File: config.mk
export PLATFORM = ihp-sg13g2
export DESIGN_NAME = axi_burst_master_flat
export DESIGN_NICKNAME = d
export VERILOG_FILES = /design/src/rtl/axi_pkg.sv /design/src/rtl/axi_burst_master_if.sv /design/src/rtl/axi_rd_checker.sv /design/src/rtl/axi_burst_master.sv /design/src/flat_wrapper.sv
export SDC_FILE = /design/constraint.sdc
export NUM_CORES = 1
export LEC_CHECK = 0
export ABC_CLOCK_PERIOD_IN_PS = 2490
export BUFFER_PORTS_ARGS = -buffer_cell sg13g2_buf_4
export CORE_MARGIN = 35
export CORE_UTILIZATION = 35
export CTS_BUF_LIST = sg13g2_buf_8 sg13g2_buf_16
export DETAILED_ROUTE_END_ITERATION = 8
export PLACE_DENSITY_LB_ADDON = 0.25
export SETUP_SLACK_MARGIN = 0.2
export SYNTH_ARGS = -nofsm -noshare
export SYNTH_HDL_FRONTEND = slang
export SYNTH_SLANG_ARGS = --single-unit
File: constraint.sdc
create_clock -name M_AXI_ACLK -period 2.49 [get_ports M_AXI_ACLK]
set_input_delay 0.6225 -clock M_AXI_ACLK [delete_from_list [all_inputs] [get_ports M_AXI_ACLK]]
set_output_delay 0.6225 -clock M_AXI_ACLK [all_outputs]
set_load 0.05 [all_outputs]
File: src/rtl/axi_pkg.sv
// Shared AXI4 encodings and the burst-master FSM state type.
// Contents:
//   BURST_*  : AxBURST encodings (FIXED/INCR/WRAP)
//   RESP_*   : xRESP encodings (OKAY/EXOKAY/SLVERR/DECERR)
//   state_e  : burst-master sequencing states
package axi_pkg;

  localparam logic [1:0] BURST_FIXED = 2'b00;
  localparam logic [1:0] BURST_INCR  = 2'b01;
  localparam logic [1:0] BURST_WRAP  = 2'b10;

  localparam logic [1:0] RESP_OKAY   = 2'b00;
  localparam logic [1:0] RESP_EXOKAY = 2'b01;
  localparam logic [1:0] RESP_SLVERR = 2'b10;
  localparam logic [1:0] RESP_DECERR = 2'b11;

  typedef enum logic [2:0] {
    ST_IDLE,
    ST_AW,
    ST_W,
    ST_B,
    ST_AR,
    ST_R,
    ST_DONE
  } state_e;

endpackage

File: src/rtl/axi_burst_master_if.sv
// AXI4 bus bundle between the burst master and an AXI slave.
// Parameters: DW data width, AW byte-address width, ID_WD ID width.
// Channels  : AW, W, B, AR, R with the usual AXI4 signal names.
// Modports  : master (drives AW/W/AR payload + VALIDs, BREADY/RREADY),
//             slave  (the mirror image).
interface axi_burst_master_if #(
  parameter int DW    = 32,
  parameter int AW    = 8,
  parameter int ID_WD = 2
) ();

  logic             AWVALID;
  logic             AWREADY;
  logic [ID_WD-1:0] AWID;
  logic [AW-1:0]    AWADDR;
  logic [7:0]       AWLEN;
  logic [2:0]       AWSIZE;
  logic [1:0]       AWBURST;

  logic             WVALID;
  logic             WREADY;
  logic [DW-1:0]    WDATA;
  logic [DW/8-1:0]  WSTRB;
  logic             WLAST;

  logic             BVALID;
  logic             BREADY;
  logic [ID_WD-1:0] BID;
  logic [1:0]       BRESP;

  logic             ARVALID;
  logic             ARREADY;
  logic [ID_WD-1:0] ARID;
  logic [AW-1:0]    ARADDR;
  logic [7:0]       ARLEN;
  logic [2:0]       ARSIZE;
  logic [1:0]       ARBURST;

  logic             RVALID;
  logic             RREADY;
  logic [ID_WD-1:0] RID;
  logic [DW-1:0]    RDATA;
  logic [1:0]       RRESP;
  logic             RLAST;

  modport master (
    output AWVALID, AWID, AWADDR, AWLEN, AWSIZE, AWBURST,
    input  AWREADY,
    output WVALID, WDATA, WSTRB, WLAST,
    input  WREADY,
    input  BVALID, BID, BRESP,
    output BREADY,
    output ARVALID, ARID, ARADDR, ARLEN, ARSIZE, ARBURST,
    input  ARREADY,
    input  RVALID, RID, RDATA, RRESP, RLAST,
    output RREADY
  );

  modport slave (
    input  AWVALID, AWID, AWADDR, AWLEN, AWSIZE, AWBURST,
    output AWREADY,
    input  WVALID, WDATA, WSTRB, WLAST,
    output WREADY,
    output BVALID, BID, BRESP,
    input  BREADY,
    input  ARVALID, ARID, ARADDR, ARLEN, ARSIZE, ARBURST,
    output ARREADY,
    output RVALID, RID, RDATA, RRESP, RLAST,
    input  RREADY
  );

endinterface

File: src/rtl/axi_rd_checker.sv
// Combinational compare of one R beat against the expected pattern.
// Inputs : seed_i/len_i of the current command, beat_i (index of the beat
//          on the bus), rd_id_i (ID the read was issued with), and the R
//          payload (rdata_i, rid_i, rresp_i, rlast_i).
// Outputs: mism_inc_o (data differs from seed+beat), err_o (bad RRESP,
//          wrong RID or RLAST in the wrong place), last_o (beat == len).
// The caller qualifies all outputs with the R handshake.
module axi_rd_checker
  import axi_pkg::*;
#(
  parameter int DW    = 32,
  parameter int ID_WD = 2
) (
  input  logic [DW-1:0]    seed_i,
  input  logic [7:0]       len_i,
  input  logic [7:0]       beat_i,
  input  logic [ID_WD-1:0] rd_id_i,
  input  logic [DW-1:0]    rdata_i,
  input  logic [ID_WD-1:0] rid_i,
  input  logic [1:0]       rresp_i,
  input  logic             rlast_i,
  output logic             mism_inc_o,
  output logic             err_o,
  output logic             last_o
);

  logic [DW-1:0] exp_data;

  // Pattern wraps naturally modulo 2^DW.
  assign exp_data   = seed_i + DW'(beat_i);
  assign last_o     = (beat_i == len_i);
  assign mism_inc_o = (rdata_i != exp_data);
  assign err_o      = (rresp_i != RESP_OKAY) || (rid_i != rd_id_i) ||
                      (rlast_i != last_o);

endmodule

File: src/rtl/axi_burst_master.sv
// Self-checking AXI4 burst master. Each accepted command writes one INCR
// burst of seed, seed+1, ... starting at an aligned address, then reads the
// same range back and counts data mismatches and protocol errors.
// Ports:
//   M_AXI_ACLK / M_AXI_ARSTN : clock, asynchronous active-low reset
//   cmd_valid / cmd_ready    : command handshake (ready only in IDLE)
//   cmd_addr/cmd_len/cmd_seed: burst start address, beats-1, beat-0 data
//   done                     : one-cycle pulse when a command finishes
//   mism_cnt / proto_err     : result of the last command, held until the
//                              next command is accepted
//   m_axi                    : AXI4 master bus (AW/W/B/AR/R)
module axi_burst_master
  import axi_pkg::*;
#(
  parameter int DW    = 32,
  parameter int AW    = 8,
  parameter int ID_WD = 2
) (
  input  logic          M_AXI_ACLK,
  input  logic          M_AXI_ARSTN,
  input  logic          cmd_valid,
  output logic          cmd_ready,
  input  logic [AW-1:0] cmd_addr,
  input  logic [7:0]    cmd_len,
  input  logic [DW-1:0] cmd_seed,
  output logic          done,
  output logic [8:0]    mism_cnt,
  output logic          proto_err,
  axi_burst_master_if.master m_axi
);

  localparam int            SZ         = $clog2(DW / 8);
  localparam logic [2:0]    AXSIZE     = 3'(SZ);
  localparam logic [AW-1:0] ALIGN_MASK = ~AW'((1 << SZ) - 1);

  state_e           state_q;
  logic [AW-1:0]    addr_q;
  logic [7:0]       len_q;
  logic [DW-1:0]    seed_q;
  logic [7:0]       beat_q;
  logic [ID_WD-1:0] wr_id_q;
  logic [ID_WD-1:0] rd_id_q;
  logic             awvalid_q;
  logic             wvalid_q;
  logic [DW-1:0]    wdata_q;
  logic             wlast_q;
  logic             bready_q;
  logic             arvalid_q;
  logic             rready_q;
  logic             done_q;
  logic [8:0]       mism_q;
  logic             perr_q;

  logic [7:0]       beat_d;
  logic [DW-1:0]    wdata_d;
  logic             aw_hs, w_hs, b_hs, ar_hs, r_hs;
  logic             rd_mism, rd_err, rd_last;

  assign beat_d  = beat_q + 8'd1;
  assign wdata_d = seed_q + DW'(beat_d);

  assign aw_hs = awvalid_q & m_axi.AWREADY;
  assign w_hs  = wvalid_q  & m_axi.WREADY;
  assign b_hs  = bready_q  & m_axi.BVALID;
  assign ar_hs = arvalid_q & m_axi.ARREADY;
  assign r_hs  = rready_q  & m_axi.RVALID;

  axi_rd_checker #(
    .DW    (DW),
    .ID_WD (ID_WD)
  ) u_rd_chk (
    .seed_i     (seed_q),
    .len_i      (len_q),
    .beat_i     (beat_q),
    .rd_id_i    (rd_id_q),
    .rdata_i    (m_axi.RDATA),
    .rid_i      (m_axi.RID),
    .rresp_i    (m_axi.RRESP),
    .rlast_i    (m_axi.RLAST),
    .mism_inc_o (rd_mism),
    .err_o      (rd_err),
    .last_o     (rd_last)
  );

  // Address/len come straight from the latched command registers; they only
  // change on accept, so they are stable for the whole AW and AR phases.
  assign m_axi.AWVALID = awvalid_q;
  assign m_axi.AWID    = wr_id_q;
  assign m_axi.AWADDR  = addr_q;
  assign m_axi.AWLEN   = len_q;
  assign m_axi.AWSIZE  = AXSIZE;
  assign m_axi.AWBURST = BURST_INCR;

  assign m_axi.WVALID  = wvalid_q;
  assign m_axi.WDATA   = wdata_q;
  assign m_axi.WSTRB   = '1;
  assign m_axi.WLAST   = wlast_q;

  assign m_axi.BREADY  = bready_q;

  assign m_axi.ARVALID = arvalid_q;
  assign m_axi.ARID    = rd_id_q;
  assign m_axi.ARADDR  = addr_q;
  assign m_axi.ARLEN   = len_q;
  assign m_axi.ARSIZE  = AXSIZE;
  assign m_axi.ARBURST = BURST_INCR;

  assign m_axi.RREADY  = rready_q;

  assign cmd_ready = (state_q == ST_IDLE);
  assign done      = done_q;
  assign mism_cnt  = mism_q;
  assign proto_err = perr_q;

  always_ff @(posedge M_AXI_ACLK or negedge M_AXI_ARSTN) begin
    if (!M_AXI_ARSTN) begin
      state_q   <= ST_IDLE;
      addr_q    <= '0;
      len_q     <= '0;
      seed_q    <= '0;
      beat_q    <= '0;
      wr_id_q   <= '0;
      rd_id_q   <= '0;
      awvalid_q <= 1'b0;
      wvalid_q  <= 1'b0;
      wdata_q   <= '0;
      wlast_q   <= 1'b0;
      bready_q  <= 1'b0;
      arvalid_q <= 1'b0;
      rready_q  <= 1'b0;
      done_q    <= 1'b0;
      mism_q    <= '0;
      perr_q    <= 1'b0;
    end else begin
      done_q <= 1'b0;
      case (state_q)
        ST_IDLE: begin
          if (cmd_valid) begin
            addr_q    <= cmd_addr & ALIGN_MASK;
            len_q     <= cmd_len;
            seed_q    <= cmd_seed;
            beat_q    <= '0;
            mism_q    <= '0;
            perr_q    <= 1'b0;
            awvalid_q <= 1'b1;
            state_q   <= ST_AW;
          end
        end
        ST_AW: begin
          if (aw_hs) begin
            awvalid_q <= 1'b0;
            wvalid_q  <= 1'b1;
            wdata_q   <= seed_q;
            wlast_q   <= (len_q == 8'd0);
            state_q   <= ST_W;
          end
        end
        ST_W: begin
          if (w_hs) begin
            if (wlast_q) begin
              wvalid_q <= 1'b0;
              wlast_q  <= 1'b0;
              beat_q   <= '0;
              bready_q <= 1'b1;
              state_q  <= ST_B;
            end else begin
              beat_q  <= beat_d;
              wdata_q <= wdata_d;
              wlast_q <= (beat_d == len_q);
            end
          end
        end
        ST_B: begin
          if (b_hs) begin
            bready_q  <= 1'b0;
            if ((m_axi.BRESP != RESP_OKAY) || (m_axi.BID != wr_id_q)) perr_q <= 1'b1;
            wr_id_q   <= wr_id_q + ID_WD'(1);
            arvalid_q <= 1'b1;
            state_q   <= ST_AR;
          end
        end
        ST_AR: begin
          if (ar_hs) begin
            arvalid_q <= 1'b0;
            rready_q  <= 1'b1;
            state_q   <= ST_R;
          end
        end
        ST_R: begin
          if (r_hs) begin
            mism_q <= mism_q + 9'(rd_mism);
            if (rd_err) perr_q <= 1'b1;
            // Termination follows our own beat count, not RLAST, so a slave
            // with a misplaced RLAST cannot stall or truncate the read.
            if (rd_last) begin
              rready_q <= 1'b0;
              beat_q   <= '0;
              rd_id_q  <= rd_id_q + ID_WD'(1);
              done_q   <= 1'b1;
              state_q  <= ST_DONE;
            end else begin
              beat_q <= beat_d;
            end
          end
        end
        ST_DONE: state_q <= ST_IDLE;
        default: state_q <= ST_IDLE;
      endcase
    end
  end

endmodule

File: src/flat_wrapper.sv
// flat-port wrapper written by rule: the top's interface ports become plain ports
module axi_burst_master_flat import axi_pkg::*;
#(
  parameter int DW    = 32,
  parameter int AW    = 8,
  parameter int ID_WD = 2
)
  (M_AXI_ACLK, M_AXI_ARSTN, cmd_valid, cmd_ready, cmd_addr, cmd_len, cmd_seed, done, mism_cnt, proto_err, m_axi_AWVALID, m_axi_AWID, m_axi_AWADDR, m_axi_AWLEN, m_axi_AWSIZE, m_axi_AWBURST, m_axi_AWREADY, m_axi_WVALID, m_axi_WDATA, m_axi_WSTRB, m_axi_WLAST, m_axi_WREADY, m_axi_BVALID, m_axi_BID, m_axi_BRESP, m_axi_BREADY, m_axi_ARVALID, m_axi_ARID, m_axi_ARADDR, m_axi_ARLEN, m_axi_ARSIZE, m_axi_ARBURST, m_axi_ARREADY, m_axi_RVALID, m_axi_RID, m_axi_RDATA, m_axi_RRESP, m_axi_RLAST, m_axi_RREADY);
  axi_burst_master_if #(.DW(DW), .AW(AW), .ID_WD(ID_WD)) m_axi_i ();
  input  logic M_AXI_ACLK;
  input  logic M_AXI_ARSTN;
  input  logic cmd_valid;
  output logic cmd_ready;
  input  logic [AW-1:0] cmd_addr;
  input  logic [7:0] cmd_len;
  input  logic [DW-1:0] cmd_seed;
  output logic done;
  output logic [8:0] mism_cnt;
  output logic proto_err;
  output wire logic [$bits(m_axi_i.AWVALID)-1:0] m_axi_AWVALID;
  output wire logic [$bits(m_axi_i.AWID)-1:0] m_axi_AWID;
  output wire logic [$bits(m_axi_i.AWADDR)-1:0] m_axi_AWADDR;
  output wire logic [$bits(m_axi_i.AWLEN)-1:0] m_axi_AWLEN;
  output wire logic [$bits(m_axi_i.AWSIZE)-1:0] m_axi_AWSIZE;
  output wire logic [$bits(m_axi_i.AWBURST)-1:0] m_axi_AWBURST;
  input wire logic [$bits(m_axi_i.AWREADY)-1:0] m_axi_AWREADY;
  output wire logic [$bits(m_axi_i.WVALID)-1:0] m_axi_WVALID;
  output wire logic [$bits(m_axi_i.WDATA)-1:0] m_axi_WDATA;
  output wire logic [$bits(m_axi_i.WSTRB)-1:0] m_axi_WSTRB;
  output wire logic [$bits(m_axi_i.WLAST)-1:0] m_axi_WLAST;
  input wire logic [$bits(m_axi_i.WREADY)-1:0] m_axi_WREADY;
  input wire logic [$bits(m_axi_i.BVALID)-1:0] m_axi_BVALID;
  input wire logic [$bits(m_axi_i.BID)-1:0] m_axi_BID;
  input wire logic [$bits(m_axi_i.BRESP)-1:0] m_axi_BRESP;
  output wire logic [$bits(m_axi_i.BREADY)-1:0] m_axi_BREADY;
  output wire logic [$bits(m_axi_i.ARVALID)-1:0] m_axi_ARVALID;
  output wire logic [$bits(m_axi_i.ARID)-1:0] m_axi_ARID;
  output wire logic [$bits(m_axi_i.ARADDR)-1:0] m_axi_ARADDR;
  output wire logic [$bits(m_axi_i.ARLEN)-1:0] m_axi_ARLEN;
  output wire logic [$bits(m_axi_i.ARSIZE)-1:0] m_axi_ARSIZE;
  output wire logic [$bits(m_axi_i.ARBURST)-1:0] m_axi_ARBURST;
  input wire logic [$bits(m_axi_i.ARREADY)-1:0] m_axi_ARREADY;
  input wire logic [$bits(m_axi_i.RVALID)-1:0] m_axi_RVALID;
  input wire logic [$bits(m_axi_i.RID)-1:0] m_axi_RID;
  input wire logic [$bits(m_axi_i.RDATA)-1:0] m_axi_RDATA;
  input wire logic [$bits(m_axi_i.RRESP)-1:0] m_axi_RRESP;
  input wire logic [$bits(m_axi_i.RLAST)-1:0] m_axi_RLAST;
  output wire logic [$bits(m_axi_i.RREADY)-1:0] m_axi_RREADY;
  assign m_axi_AWVALID = m_axi_i.AWVALID;
  assign m_axi_AWID = m_axi_i.AWID;
  assign m_axi_AWADDR = m_axi_i.AWADDR;
  assign m_axi_AWLEN = m_axi_i.AWLEN;
  assign m_axi_AWSIZE = m_axi_i.AWSIZE;
  assign m_axi_AWBURST = m_axi_i.AWBURST;
  assign m_axi_i.AWREADY = m_axi_AWREADY;
  assign m_axi_WVALID = m_axi_i.WVALID;
  assign m_axi_WDATA = m_axi_i.WDATA;
  assign m_axi_WSTRB = m_axi_i.WSTRB;
  assign m_axi_WLAST = m_axi_i.WLAST;
  assign m_axi_i.WREADY = m_axi_WREADY;
  assign m_axi_i.BVALID = m_axi_BVALID;
  assign m_axi_i.BID = m_axi_BID;
  assign m_axi_i.BRESP = m_axi_BRESP;
  assign m_axi_BREADY = m_axi_i.BREADY;
  assign m_axi_ARVALID = m_axi_i.ARVALID;
  assign m_axi_ARID = m_axi_i.ARID;
  assign m_axi_ARADDR = m_axi_i.ARADDR;
  assign m_axi_ARLEN = m_axi_i.ARLEN;
  assign m_axi_ARSIZE = m_axi_i.ARSIZE;
  assign m_axi_ARBURST = m_axi_i.ARBURST;
  assign m_axi_i.ARREADY = m_axi_ARREADY;
  assign m_axi_i.RVALID = m_axi_RVALID;
  assign m_axi_i.RID = m_axi_RID;
  assign m_axi_i.RDATA = m_axi_RDATA;
  assign m_axi_i.RRESP = m_axi_RRESP;
  assign m_axi_i.RLAST = m_axi_RLAST;
  assign m_axi_RREADY = m_axi_i.RREADY;
  axi_burst_master #(.DW(DW), .AW(AW), .ID_WD(ID_WD)) u_core (.M_AXI_ACLK(M_AXI_ACLK), .M_AXI_ARSTN(M_AXI_ARSTN), .cmd_valid(cmd_valid), .cmd_ready(cmd_ready), .cmd_addr(cmd_addr), .cmd_len(cmd_len), .cmd_seed(cmd_seed), .done(done), .mism_cnt(mism_cnt), .proto_err(proto_err), .m_axi(m_axi_i));
endmodule
==> results of run 1 <==
## final cells by class
cell class / instances / area share
tie cells: 18 / 0.00742
repair buffers: 320 / 0.208
multi-input cells: 684 / 0.424
inverters: 34 / 0.0106
flip-flops and latches: 110 / 0.307
clock inverters: 2 / 0.000618
clock buffers: 17 / 0.0426
## kinds of logic after synthesis
family	after synthesis	share of synthesized area
AND/OR/NAND/NOR	342	0.219
other	2	0.00101
buffers and inverters	160	0.105
multiplexers	49	0.0621
XOR/XNOR	101	0.102
flip-flops	110	0.377
AO/OA/AOI/OAI	192	0.134
## per-layer routing
metal   global-route usage  up-vias  share of wire
Metal1                   -     3759              -
Metal2               0.143     3249           0.49
Metal3               0.116      124           0.50
Metal4                   0        0          0.017
Metal5                   0        -              0
## registers in the layout, summed over array words and instances, names as in the netlist
signal,count
u_core.beat_q,8
u_core.done,1
u_core.m_axi.ARADDR,6
u_core.m_axi.ARID,2
u_core.m_axi.ARLEN,8
u_core.m_axi.ARVALID,1
u_core.m_axi.AWID,2
u_core.m_axi.AWVALID,1
u_core.m_axi.BREADY,1
u_core.m_axi.RREADY,1
u_core.m_axi.WDATA,32
u_core.m_axi.WLAST,1
u_core.m_axi.WVALID,1
u_core.mism_cnt,9
u_core.proto_err,1
u_core.seed_q,32
u_core.state_q,3
## timing repair
item | in CTS | in global routing
endpoints found under the hold margin | 0 | 0
setup buffers | 8 | 15
pin swaps | 8 | 18
setup endpoints to repair | 8 | 32
resized for setup | 1 | 29
## worst register-to-register path, delay by kind of cell, from the launching register on
family	cells	stage delay [ps]
mux	1	160
simple gates	6	1110
buf+inv	2	260
flops	1	210
xor+xnor	1	150
compound gates	2	130
## power groups by stage
stage	logic [mW]	clock network [mW]	registers (mW)
after CTS	0.443	1.52	2.44
after detailed placement	0.440	0	2.46
after global placement	0.436	0	2.46
final	0.449	1.49	2.44
after global routing	0.486	1.57	2.44
after floorplan	0.275	0	2.46
## Yosys cell counts, types with 26 or more instances
master	number
dfrbpq_1	110
xor2_1	26
a21oi_1	39
nand3_1	30
nor3_1	31
nor2_1	68
o21ai_1	106
inv_1	34
xnor2_1	75
buf_1	82
nand2_1	85
mux2_1	49
## how the worst min path moves through the flow
stage,end,slack [ps],start,depth (start not counted)
2_1_floorplan,u_core.seed_q[31],330,u_core.seed_q[31],1
3_3_place_gp,u_core.m_axi.WDATA[3],280,u_core.m_axi.WDATA[3],2
3_5_place_dp,u_core.m_axi.WDATA[14],280,u_core.m_axi.WDATA[14],2
4_1_cts,u_core.m_axi.WDATA[14],290,u_core.m_axi.WDATA[14],2
5_1_grt,u_core.m_axi.WDATA[7],300,u_core.m_axi.WDATA[7],2
6_report,u_core.m_axi.WDATA[23],280,u_core.m_axi.WDATA[23],2
==> results.yml, run 1 <==
run_status:
  outcome: "finished with violations"
  violations: "fanout limit"
placed_design:
  port_buffers: 176
  placed_cell_area_um2: 16600
  hpwlAfterDp_um: 30800
  dp_cells: 1143
  gp_congestion: 0.563
  place_ws_ps: -21.1
job:
  max_cap_viol_count: 0
drt:
  wl_metal4_um: 626
  drt-total-wl_um: 36900
  metal3_length_um: 18300
  drt_iter0_markers: 316
  wl_per_cell_um: 31.1
  drc: 0
  firstDrtPassIters: 4
  vias: 7132
  vias_per_cell: 6.02
  wl_metal2_um: 18000
  ant_nets: 0
pwr:
  max-vdd-ir-drop_uv: 6300
  swShare: 0.182
  p_leak_nw: 1490
  p_sw_mw: 0.796
  power.total_mw: 4.38
  p_per_area_nw_per_um2: 248
  internal-power_mw: 3.58
  p_seq_frac: 0.558
  clkPwrFrac: 0.340
  combPwrFrac: 0.103
clock_tree:
  postCtsHoldBufs: 0
  cts_max_level: 4
  cts_buffer_depth: 2
  cts_tree: "built"
  cts.clk_slew.worst_paths_ps: 30
  insertion_delay_ps: 310
  clock_sinks: 110
  cts_made_buffers: 17
  clockRootBuffer: "buf_8"
setup_path:
  required_ps: 2670
  endpoint_kind: "register"
  cpMostUsedCell: "nor4_2"
  r2r_cells: 12
  crit_family: "simple AND/OR/NAND/NOR gates"
  cp-start-kind: "register"
  crit_fanout: 8
  crit_slowest_cell: "nor4_2"
  crit_type: "reg -> reg"
  crit_path_max_incr_delay_ps: 230
  crit_end: "u_core.mism_cnt[5]"
  reg2reg_to: "u_core.mism_cnt[5]"
  cp.arrival_ps: 2330
  cp-startpoint: "u_core.beat_q[2]"
  timing.rr.start: "u_core.beat_q[2]"
  path_depth: 12
  path_buf_inv: 2
  cp_cell_sequence: "xnor2_1 -> nor4_2 -> or3_2 -> buf_1 -> mux2_1 -> a22oi_1 -> and4_1 -> nand4_1 -> nor4_2 -> buf_2 -> or3_1 -> a21oi_2"
  rrSetupSlack_ps: 340
grt:
  grtUsageTotal: 0.0642
  grt_pass1_wl_um: 53400
  grt_pass1_vias: 7294
  overflow: 0
  antenna_found_initial: 0
  grt_max_degree: 17
logic_synthesis:
  synth_cell_types: 38
  synthDominantCellAreaShare: 0.377
  synth_area_um2: 14300
  seq_area_frac_synth: 0.377
  yosys_warnings: 1
  syn_inst: 956
  synth_top_area_cell: "dfrbpq_1"
  synthFlopType: "dfrbpq_1"
  synth.area.top_cells: "dfrbpq_1 38%, xnor2_1 7.6%, o21ai_1 6.7%"
  synth_area_per_cell_um2: 15.0
  ys_ff_latch: 110
finish:
  regArea_um2: 5400
  diodes: 0
  design_area_um2: 17600
  final_cells: 1185
  num-nets-final: 1282
  nFillCells: 2457
  multiInputGateArea_um2: 7470
  fin_util: 0.443
  layout-drive-gt1-share: 0.212
  syn_to_final_growth_pct: 23.1
  final_common_cell: "buf_4"
  mostFrequentLayoutCells: "179 x buf_4, 129 x buf_1, 106 x o21ai_1, 102 x dfrbpq_1, 84 x nand2_1"
sta:
  finalClockSkew_ps: 9.50
  drv_slew: 0
  drv_fanout: 1
  setup_viol: 0
  rsz0062_at_grt: "false"
  fmax_ghz: 0.464
  worstMarginPinSlew_ps: 321
  worst_slack_ps: 335
  final.setup.tns_ps: 0
  finalCritPeriodShare: 0.865
  min_period_ps: 2150
  relSlewSlack: 0.872
  hold_violations: 0
  hold_ws_ps: 283
floorplan:
  ioPinCount: 197
  n_tap_cell: 0
  die_area_um2: 74100
  die_y_um: 272
  initial_core_util: 0.360
  num_rows: 52
  fp.coreArea_um2: 39700
  die_w_um: 272
min_path:
  hold_path.class: "reg -> reg"
(Power assumes the default switching activity.)
==> run 2, diff against run 1 <==
--- a/config.mk
+++ b/config.mk
@@ -7,8 +7,9 @@
 export LEC_CHECK = 0
 export ABC_CLOCK_PERIOD_IN_PS = 2490
 export BUFFER_PORTS_ARGS = -buffer_cell sg13g2_buf_4
+export CORE_ASPECT_RATIO = 1.4
 export CORE_MARGIN = 35
-export CORE_UTILIZATION = 35
+export CORE_UTILIZATION = 45
 export CTS_BUF_LIST = sg13g2_buf_8 sg13g2_buf_16
 export DETAILED_ROUTE_END_ITERATION = 8
 export PLACE_DENSITY_LB_ADDON = 0.25
==> results.yml, run 2 (synthesis results as in run 1) <==
drt:
  drt_iter0_markers: 465
  vias_per_cell: 6.20
  drc: 0
  vias: 7398
  firstDrtPassIters: 4
  ant_nets: 0
  drt-total-wl_um: 35800
  wl_per_cell_um: 30.0
sta:
  min_period_ps: 2210
  final.setup.tns_ps: 0
  relSlewSlack: 0.801
  finalClockSkew_ps: 10.1
  finalCritPeriodShare: 0.887
  setup_viol: 0
  drv_slew: 0
  worst_slack_ps: 280
  worstMarginPinSlew_ps: 499
  fmax_ghz: 0.453
  rsz0062_at_grt: "true"
  drv_fanout: 1
  hold_violations: 0
job:
  max_cap_viol_count: 0
clock_tree:
  cts_max_level: 4
  cts_tree: "built"
  clockRootBuffer: "buf_8"
  postCtsHoldBufs: 0
  insertion_delay_ps: 300
  cts_made_buffers: 17
  clock_sinks: 110
  cts.clk_slew.worst_paths_ps: 30
  cts_buffer_depth: 2
grt:
  antenna_found_initial: 0
  grt_pass1_wl_um: 51700
  grtUsageTotal: 0.0738
  overflow: 0
  grt_max_degree: 17
  grt_pass1_vias: 6924
finish:
  num-nets-final: 1291
  final_cells: 1194
  mostFrequentLayoutCells: "185 x buf_4, 118 x buf_1, 106 x o21ai_1, 99 x dfrbpq_1, 84 x nand2_1"
  syn_to_final_growth_pct: 24.3
  diodes: 0
  layout-drive-gt1-share: 0.231
  fin_util: 0.569
  design_area_um2: 17800
  final_common_cell: "buf_4"
  nFillCells: 1737
setup_path:
  crit_slowest_cell: "nand4_1"
  cp-start-kind: "register"
  crit_path_max_incr_delay_ps: 260
  crit_type: "reg -> reg"
  cp.arrival_ps: 2390
  crit_fanout: 8
  cp_cell_sequence: "nand3_1 -> nor4_2 -> nand4_1 -> nor3_1 -> a221oi_1 -> nor4_2 -> nand4_1 -> nor4_2 -> buf_8 -> buf_4 -> or3_1 -> a21oi_2"
  cpMostUsedCell: "nor4_2"
  endpoint_kind: "register"
  required_ps: 2670
floorplan:
  num_rows: 55
  die_w_um: 221
  initial_core_util: 0.458
  ioPinCount: 197
  die_area_um2: 62000
  n_tap_cell: 0
  fp.coreArea_um2: 31200
  die_y_um: 281
run_status:
  violations: "fanout limit"
  outcome: "finished with violations"
pwr:
  p_leak_nw: 956
  p_per_area_nw_per_um2: 246
  max-vdd-ir-drop_uv: 5840
placed_design:
  hpwlAfterDp_um: 29200
  port_buffers: 176
  place_ws_ps: -86.8
  placed_cell_area_um2: 16400
  gp_congestion: 0.555
  dp_cells: 1122
min_path:
  hold_path.class: "reg -> reg"
[run 2: changes by cell type in the layout (fill, tap and decap cells not counted), sizes merged]
cell  change
buf       +9
[run 2: per-stage QoR]
stage                     power [mW]  hold slack [ps]
after floorplan                 2.74              329
after global placement          2.89              275
after detailed placement        2.89              279
after CTS                       4.39              289
after global routing            4.50              298
final                           4.38              285
[run 2: worst max-delay path: cells and delay by family, from the launching register on]
kind | cells | cell delay [ps]
flops | 1 | 230
compound gates | 2 | 160
buf+inv | 2 | 230
simple gates | 8 | 1460
[run 2: power by group]
| part | switching, mW | internal [mW] |
|---|---|---|
| Sequential | 0.0307 | 2.41 |
| Combinational | 0.242 | 0.205 |
| Clock | 0.521 | 0.965 |
[run 2: layout make-up]
class                      count  area (um2)  area share
clock inverter                 2        10.9    0.000612
tie                           18         131     0.00735
timing repair buffer         329        3840       0.216
multi-input combinational    684        7460       0.420
clock buffer                  17         749      0.0421
sequential                   110        5410       0.304
inverter                      34         187      0.0105
[run 2: worst paths after layout]
| check | from | to | slack (ps) | depth (start not counted) |
|---|---|---|---|---|
| setup / recovery | u_core.seed_q[17] | u_core.mism_cnt[3] | 280 | 12 |
| hold / removal | u_core.m_axi.WDATA[16] | u_core.m_axi.WDATA[16] | 280 | 2 |
| setup reg to reg | u_core.seed_q[17] | u_core.mism_cnt[3] | 280 | 12 |
| hold reg to reg | u_core.m_axi.WDATA[16] | u_core.m_axi.WDATA[16] | 280 | 2 |
| max in group asynchronous | M_AXI_ARSTN | u_core.state_q[2] | 1360 | 4 |
| min in group asynchronous | M_AXI_ARSTN | u_core.seed_q[19] | 690 | 2 |
[run 2: layer usage]
metal / GRT usage / wire length, um / up-vias
Metal2: 0.185 / 18500 / 3380
Metal5: 0 / 1 / -
Metal3: 0.115 / 15500 / 241
Metal1: - / - / 3775
Metal4: 0.00178 / 1760 / 2
[run 2: what timing repair did]
item,4_1_cts,5_1_grt
setup buffers,4,49
setup endpoints to repair,17,32
pin swaps,4,35
endpoints found under the hold margin,0,0
gates resized for setup,9,39
==> run 3, diff against run 2 <==
--- a/config.mk
+++ b/config.mk
@@ -5,6 +5,7 @@
 export SDC_FILE = /design/constraint.sdc
 export NUM_CORES = 1
 export LEC_CHECK = 0
+export ABC_AREA = 1
 export ABC_CLOCK_PERIOD_IN_PS = 2490
 export BUFFER_PORTS_ARGS = -buffer_cell sg13g2_buf_4
 export CORE_ASPECT_RATIO = 1.4
@@ -13,6 +14,7 @@
 export CTS_BUF_LIST = sg13g2_buf_8 sg13g2_buf_16
 export DETAILED_ROUTE_END_ITERATION = 8
 export PLACE_DENSITY_LB_ADDON = 0.25
+export REMOVE_ABC_BUFFERS = 1
 export SETUP_SLACK_MARGIN = 0.2
 export SYNTH_ARGS = -nofsm -noshare
 export SYNTH_HDL_FRONTEND = slang
==> results.yml, run 3 <==
run_status:
  outcome: "finished with violations"
  violations: "fanout limit"
sta:
  finalCritPeriodShare: 0.949
  fmax_ghz: 0.423
  setup_viol: 0
  final.setup.tns_ps: 0
  worstMarginPinSlew_ps: 377
  drv_fanout: 1
  drv_slew: 0
  rsz0062_at_grt: "true"
  hold_violations: 0
  finalClockSkew_ps: 28.6
  min_period_ps: 2360
  relSlewSlack: 0.850
drt:
  wl_per_cell_um: 29.0
  drt_iter0_markers: 388
  drc: 0
  drt-total-wl_um: 34300
  firstDrtPassIters: 4
  vias_per_cell: 5.58
  ant_nets: 0
  vias: 6592
  top_layer: "Metal4"
  wl_metal4_um: 1710
  wl_metal2_um: 17700
  metal3_length_um: 14900
clock_tree:
  cts_max_level: 4
  cts.clk_slew.worst_paths_ps: 30
  clock_sinks: 110
  insertion_delay_ps: 310
  cts_buffer_depth: 2
  postCtsHoldBufs: 0
  cts_tree: "built"
  cts_made_buffers: 17
  clockRootBuffer: "buf_8"
finish:
  syn_to_final_growth_pct: 30.4
  mostFrequentLayoutCells: "177 x buf_4, 131 x nor2_1, 110 x inv_1, 106 x buf_1"
  layout-drive-gt1-share: 0.245
  final_common_cell: "buf_4"
  final_cells: 1182
  diodes: 0
  nFillCells: 1488
  fin_util: 0.608
  num-nets-final: 1279
pwr:
  p_leak_nw: 781
  max-vdd-ir-drop_uv: 6110
  p_per_area_nw_per_um2: 588
job:
  max_cap_viol_count: 0
logic_synthesis:
  synthDominantCellAreaShare: 0.422
  ys_ff_latch: 110
  synth.most_common_cell: "nor2_1"
  yosys-top-cells-count: "142 x nor2_1, 114 x inv_1, 110 x dfrbpq_1, 110 x nand2_1, 78 x a21oi_1"
  synthFlopType: "dfrbpq_1"
  synth.area.top_cells: "dfrbpq_1 42%, nor2_1 8.1%, xnor2_1 7.5%"
  seq_area_frac_synth: 0.422
  synth_area_um2: 12800
  syn_inst: 921
  synth_cell_types: 33
  synth_top_area_cell: "dfrbpq_1"
  synth_area_per_cell_um2: 13.9
  yosys_warnings: 1
setup_path:
  endpoint_kind: "register"
  path_buf_inv: 5
  cp-start-kind: "register"
  crit_slowest_cell: "dfrbpq_2"
  cp_cell_sequence: "nand2_2 -> o21ai_1 -> buf_1 -> buf_1 -> buf_1 -> buf_1 -> xnor2_1 -> nand3_1 -> nor2_2 -> nand2_2 -> nor2_2 -> nand3_1 -> nor2_1 -> nand2_1 -> nor2_1 -> nand3_1 -> nand3_1 -> nor2b_2 -> nand3_1 -> nor2b_2 -> buf_1 -> nor2_1 -> nor3_1"
  crit_type: "reg -> reg"
  crit_path_max_incr_delay_ps: 200
  cp.arrival_ps: 2540
  required_ps: 2660
  crit_family: "simple AND/OR/NAND/NOR gates"
  crit_fanout: 5
grt:
  overflow: 0
  grt_pass1_wl_um: 48800
  grtUsageTotal: 0.0772
  grt_pass1_vias: 6566
  grt_max_degree: 17
  antenna_found_initial: 0
placed_design:
  port_buffers: 176
  gp_congestion: 0.565
  hpwlAfterDp_um: 28500
  dp_cells: 1115
floorplan:
  die_y_um: 269
  die_w_um: 212
  initial_core_util: 0.466
  num_rows: 51
  ioPinCount: 197
  fp.coreArea_um2: 27400
  die_area_um2: 57200
  n_tap_cell: 0
min_path:
  hold_path.class: "reg -> reg"
-- run 3: cell count changes in the layout (fill, tap and decap cells not counted), sizes merged, moves of 9 or more --
cell / previous run / this run
buf: 346 / 307
nor4: 23 / 6
o21ai: 106 / 36
a21oi: 49 / 80
or3: 9 / 0
and2: 12 / 1
xnor2: 75 / 66
nor2: 68 / 151
inv: 36 / 122
nand2: 85 / 127
or2: 16 / 0
mux2: 49 / 18
a22oi: 18 / 3
-- run 3: power breakdown --
part | internal, mW | switching (mW) | total (mW)
clock network | 0.965 | 0.506 | 1.47
registers | 3.41 | 0.431 | 3.84
logic | 1.66 | 2.82 | 4.48
total | 6.04 | 3.75 | 9.79
-- run 3: kinds of logic after synthesis --
family | share of synthesized area
multiplexers | 0.0256
flip-flops | 0.422
XOR/XNOR | 0.114
other | 0.00114
AND/OR/NAND/NOR | 0.245
buffers and inverters | 0.0998
AO/OA/AOI/OAI | 0.0928
-- run 3: worst register-to-register path, stage delays in order, from the launching register on --
cell	delay (ps)
dfrbpq_2	200
nand2_2	50
o21ai_1	190
buf_1	130
buf_1	80
buf_1	80
buf_1	80
xnor2_1	90
nand3_1	120
nor2_2	100
nand2_2	70
nor2_2	70
nand3_1	110
nor2_1	80
nand2_1	60
nor2_1	60
nand3_1	180
nand3_1	120
nor2b_2	60
nand3_1	70
nor2b_2	60
buf_1	80
nor2_1	60
nor3_1	40
-- run 3: stage by stage --
stage | hold WS (ps) | cell area [um2] | setup WS (ps) | power, mW
finish | 299 | 16600 | 127 | 9.79
global route | 313 | 16600 | -84.5 | 10.4
CTS | 303 | 16200 | 184 | 9.71
detailed placement | 294 | 15300 | 90.4 | 8.16
global placement | 291 | 15300 | 117 | 8.09
floorplan | 299 | 12300 | -372 | 6.56
-- run 3: area by class of cell --
cell class              count  area [um2]  share of cell area
flip-flops and latches    110        5410               0.325
clock buffers              17         749              0.0450
repair buffers            290        3420               0.205
inverters                 120         689              0.0414
multi-input cells         625        6250               0.375
clock inverters             2        10.9            0.000654
tie cells                  18         131             0.00785
-- run 3: what timing repair did --
action                                  CTS  global route
resized for setup                         9            45
endpoints found under the setup margin   15            21
gates cloned                              0             0
pin swaps                                 4            27
setup buffers                            12            36
-- run 3: path summary, 6_finish.rpt --
| check | startpoint | cells past startpoint | end | slack [ps] |
|---|---|---|---|---|
| min in group asynchronous | M_AXI_ARSTN | 2 | u_core.m_axi.WDATA[28] | 730 |
| max in group asynchronous | M_AXI_ARSTN | 4 | u_core.m_axi.WDATA[3] | 1330 |
| setup reg to reg | u_core.beat_q[0] | 23 | u_core.mism_cnt[5] | 130 |
| hold reg to reg | u_core.m_axi.WDATA[10] | 2 | u_core.m_axi.WDATA[10] | 300 |
| setup / recovery | u_core.beat_q[0] | 23 | u_core.mism_cnt[5] | 130 |
| hold / removal | u_core.m_axi.WDATA[10] | 2 | u_core.m_axi.WDATA[10] | 300 |
-- run 3: per-layer routing --
| metal | GRT usage | vias to the layer above |
|---|---|---|
| Metal2 | 0.190 | 2937 |
| Metal1 | - | 3485 |
| Metal5 | 0 | - |
| Metal3 | 0.122 | 170 |
| Metal4 | 0.00480 | 0 |
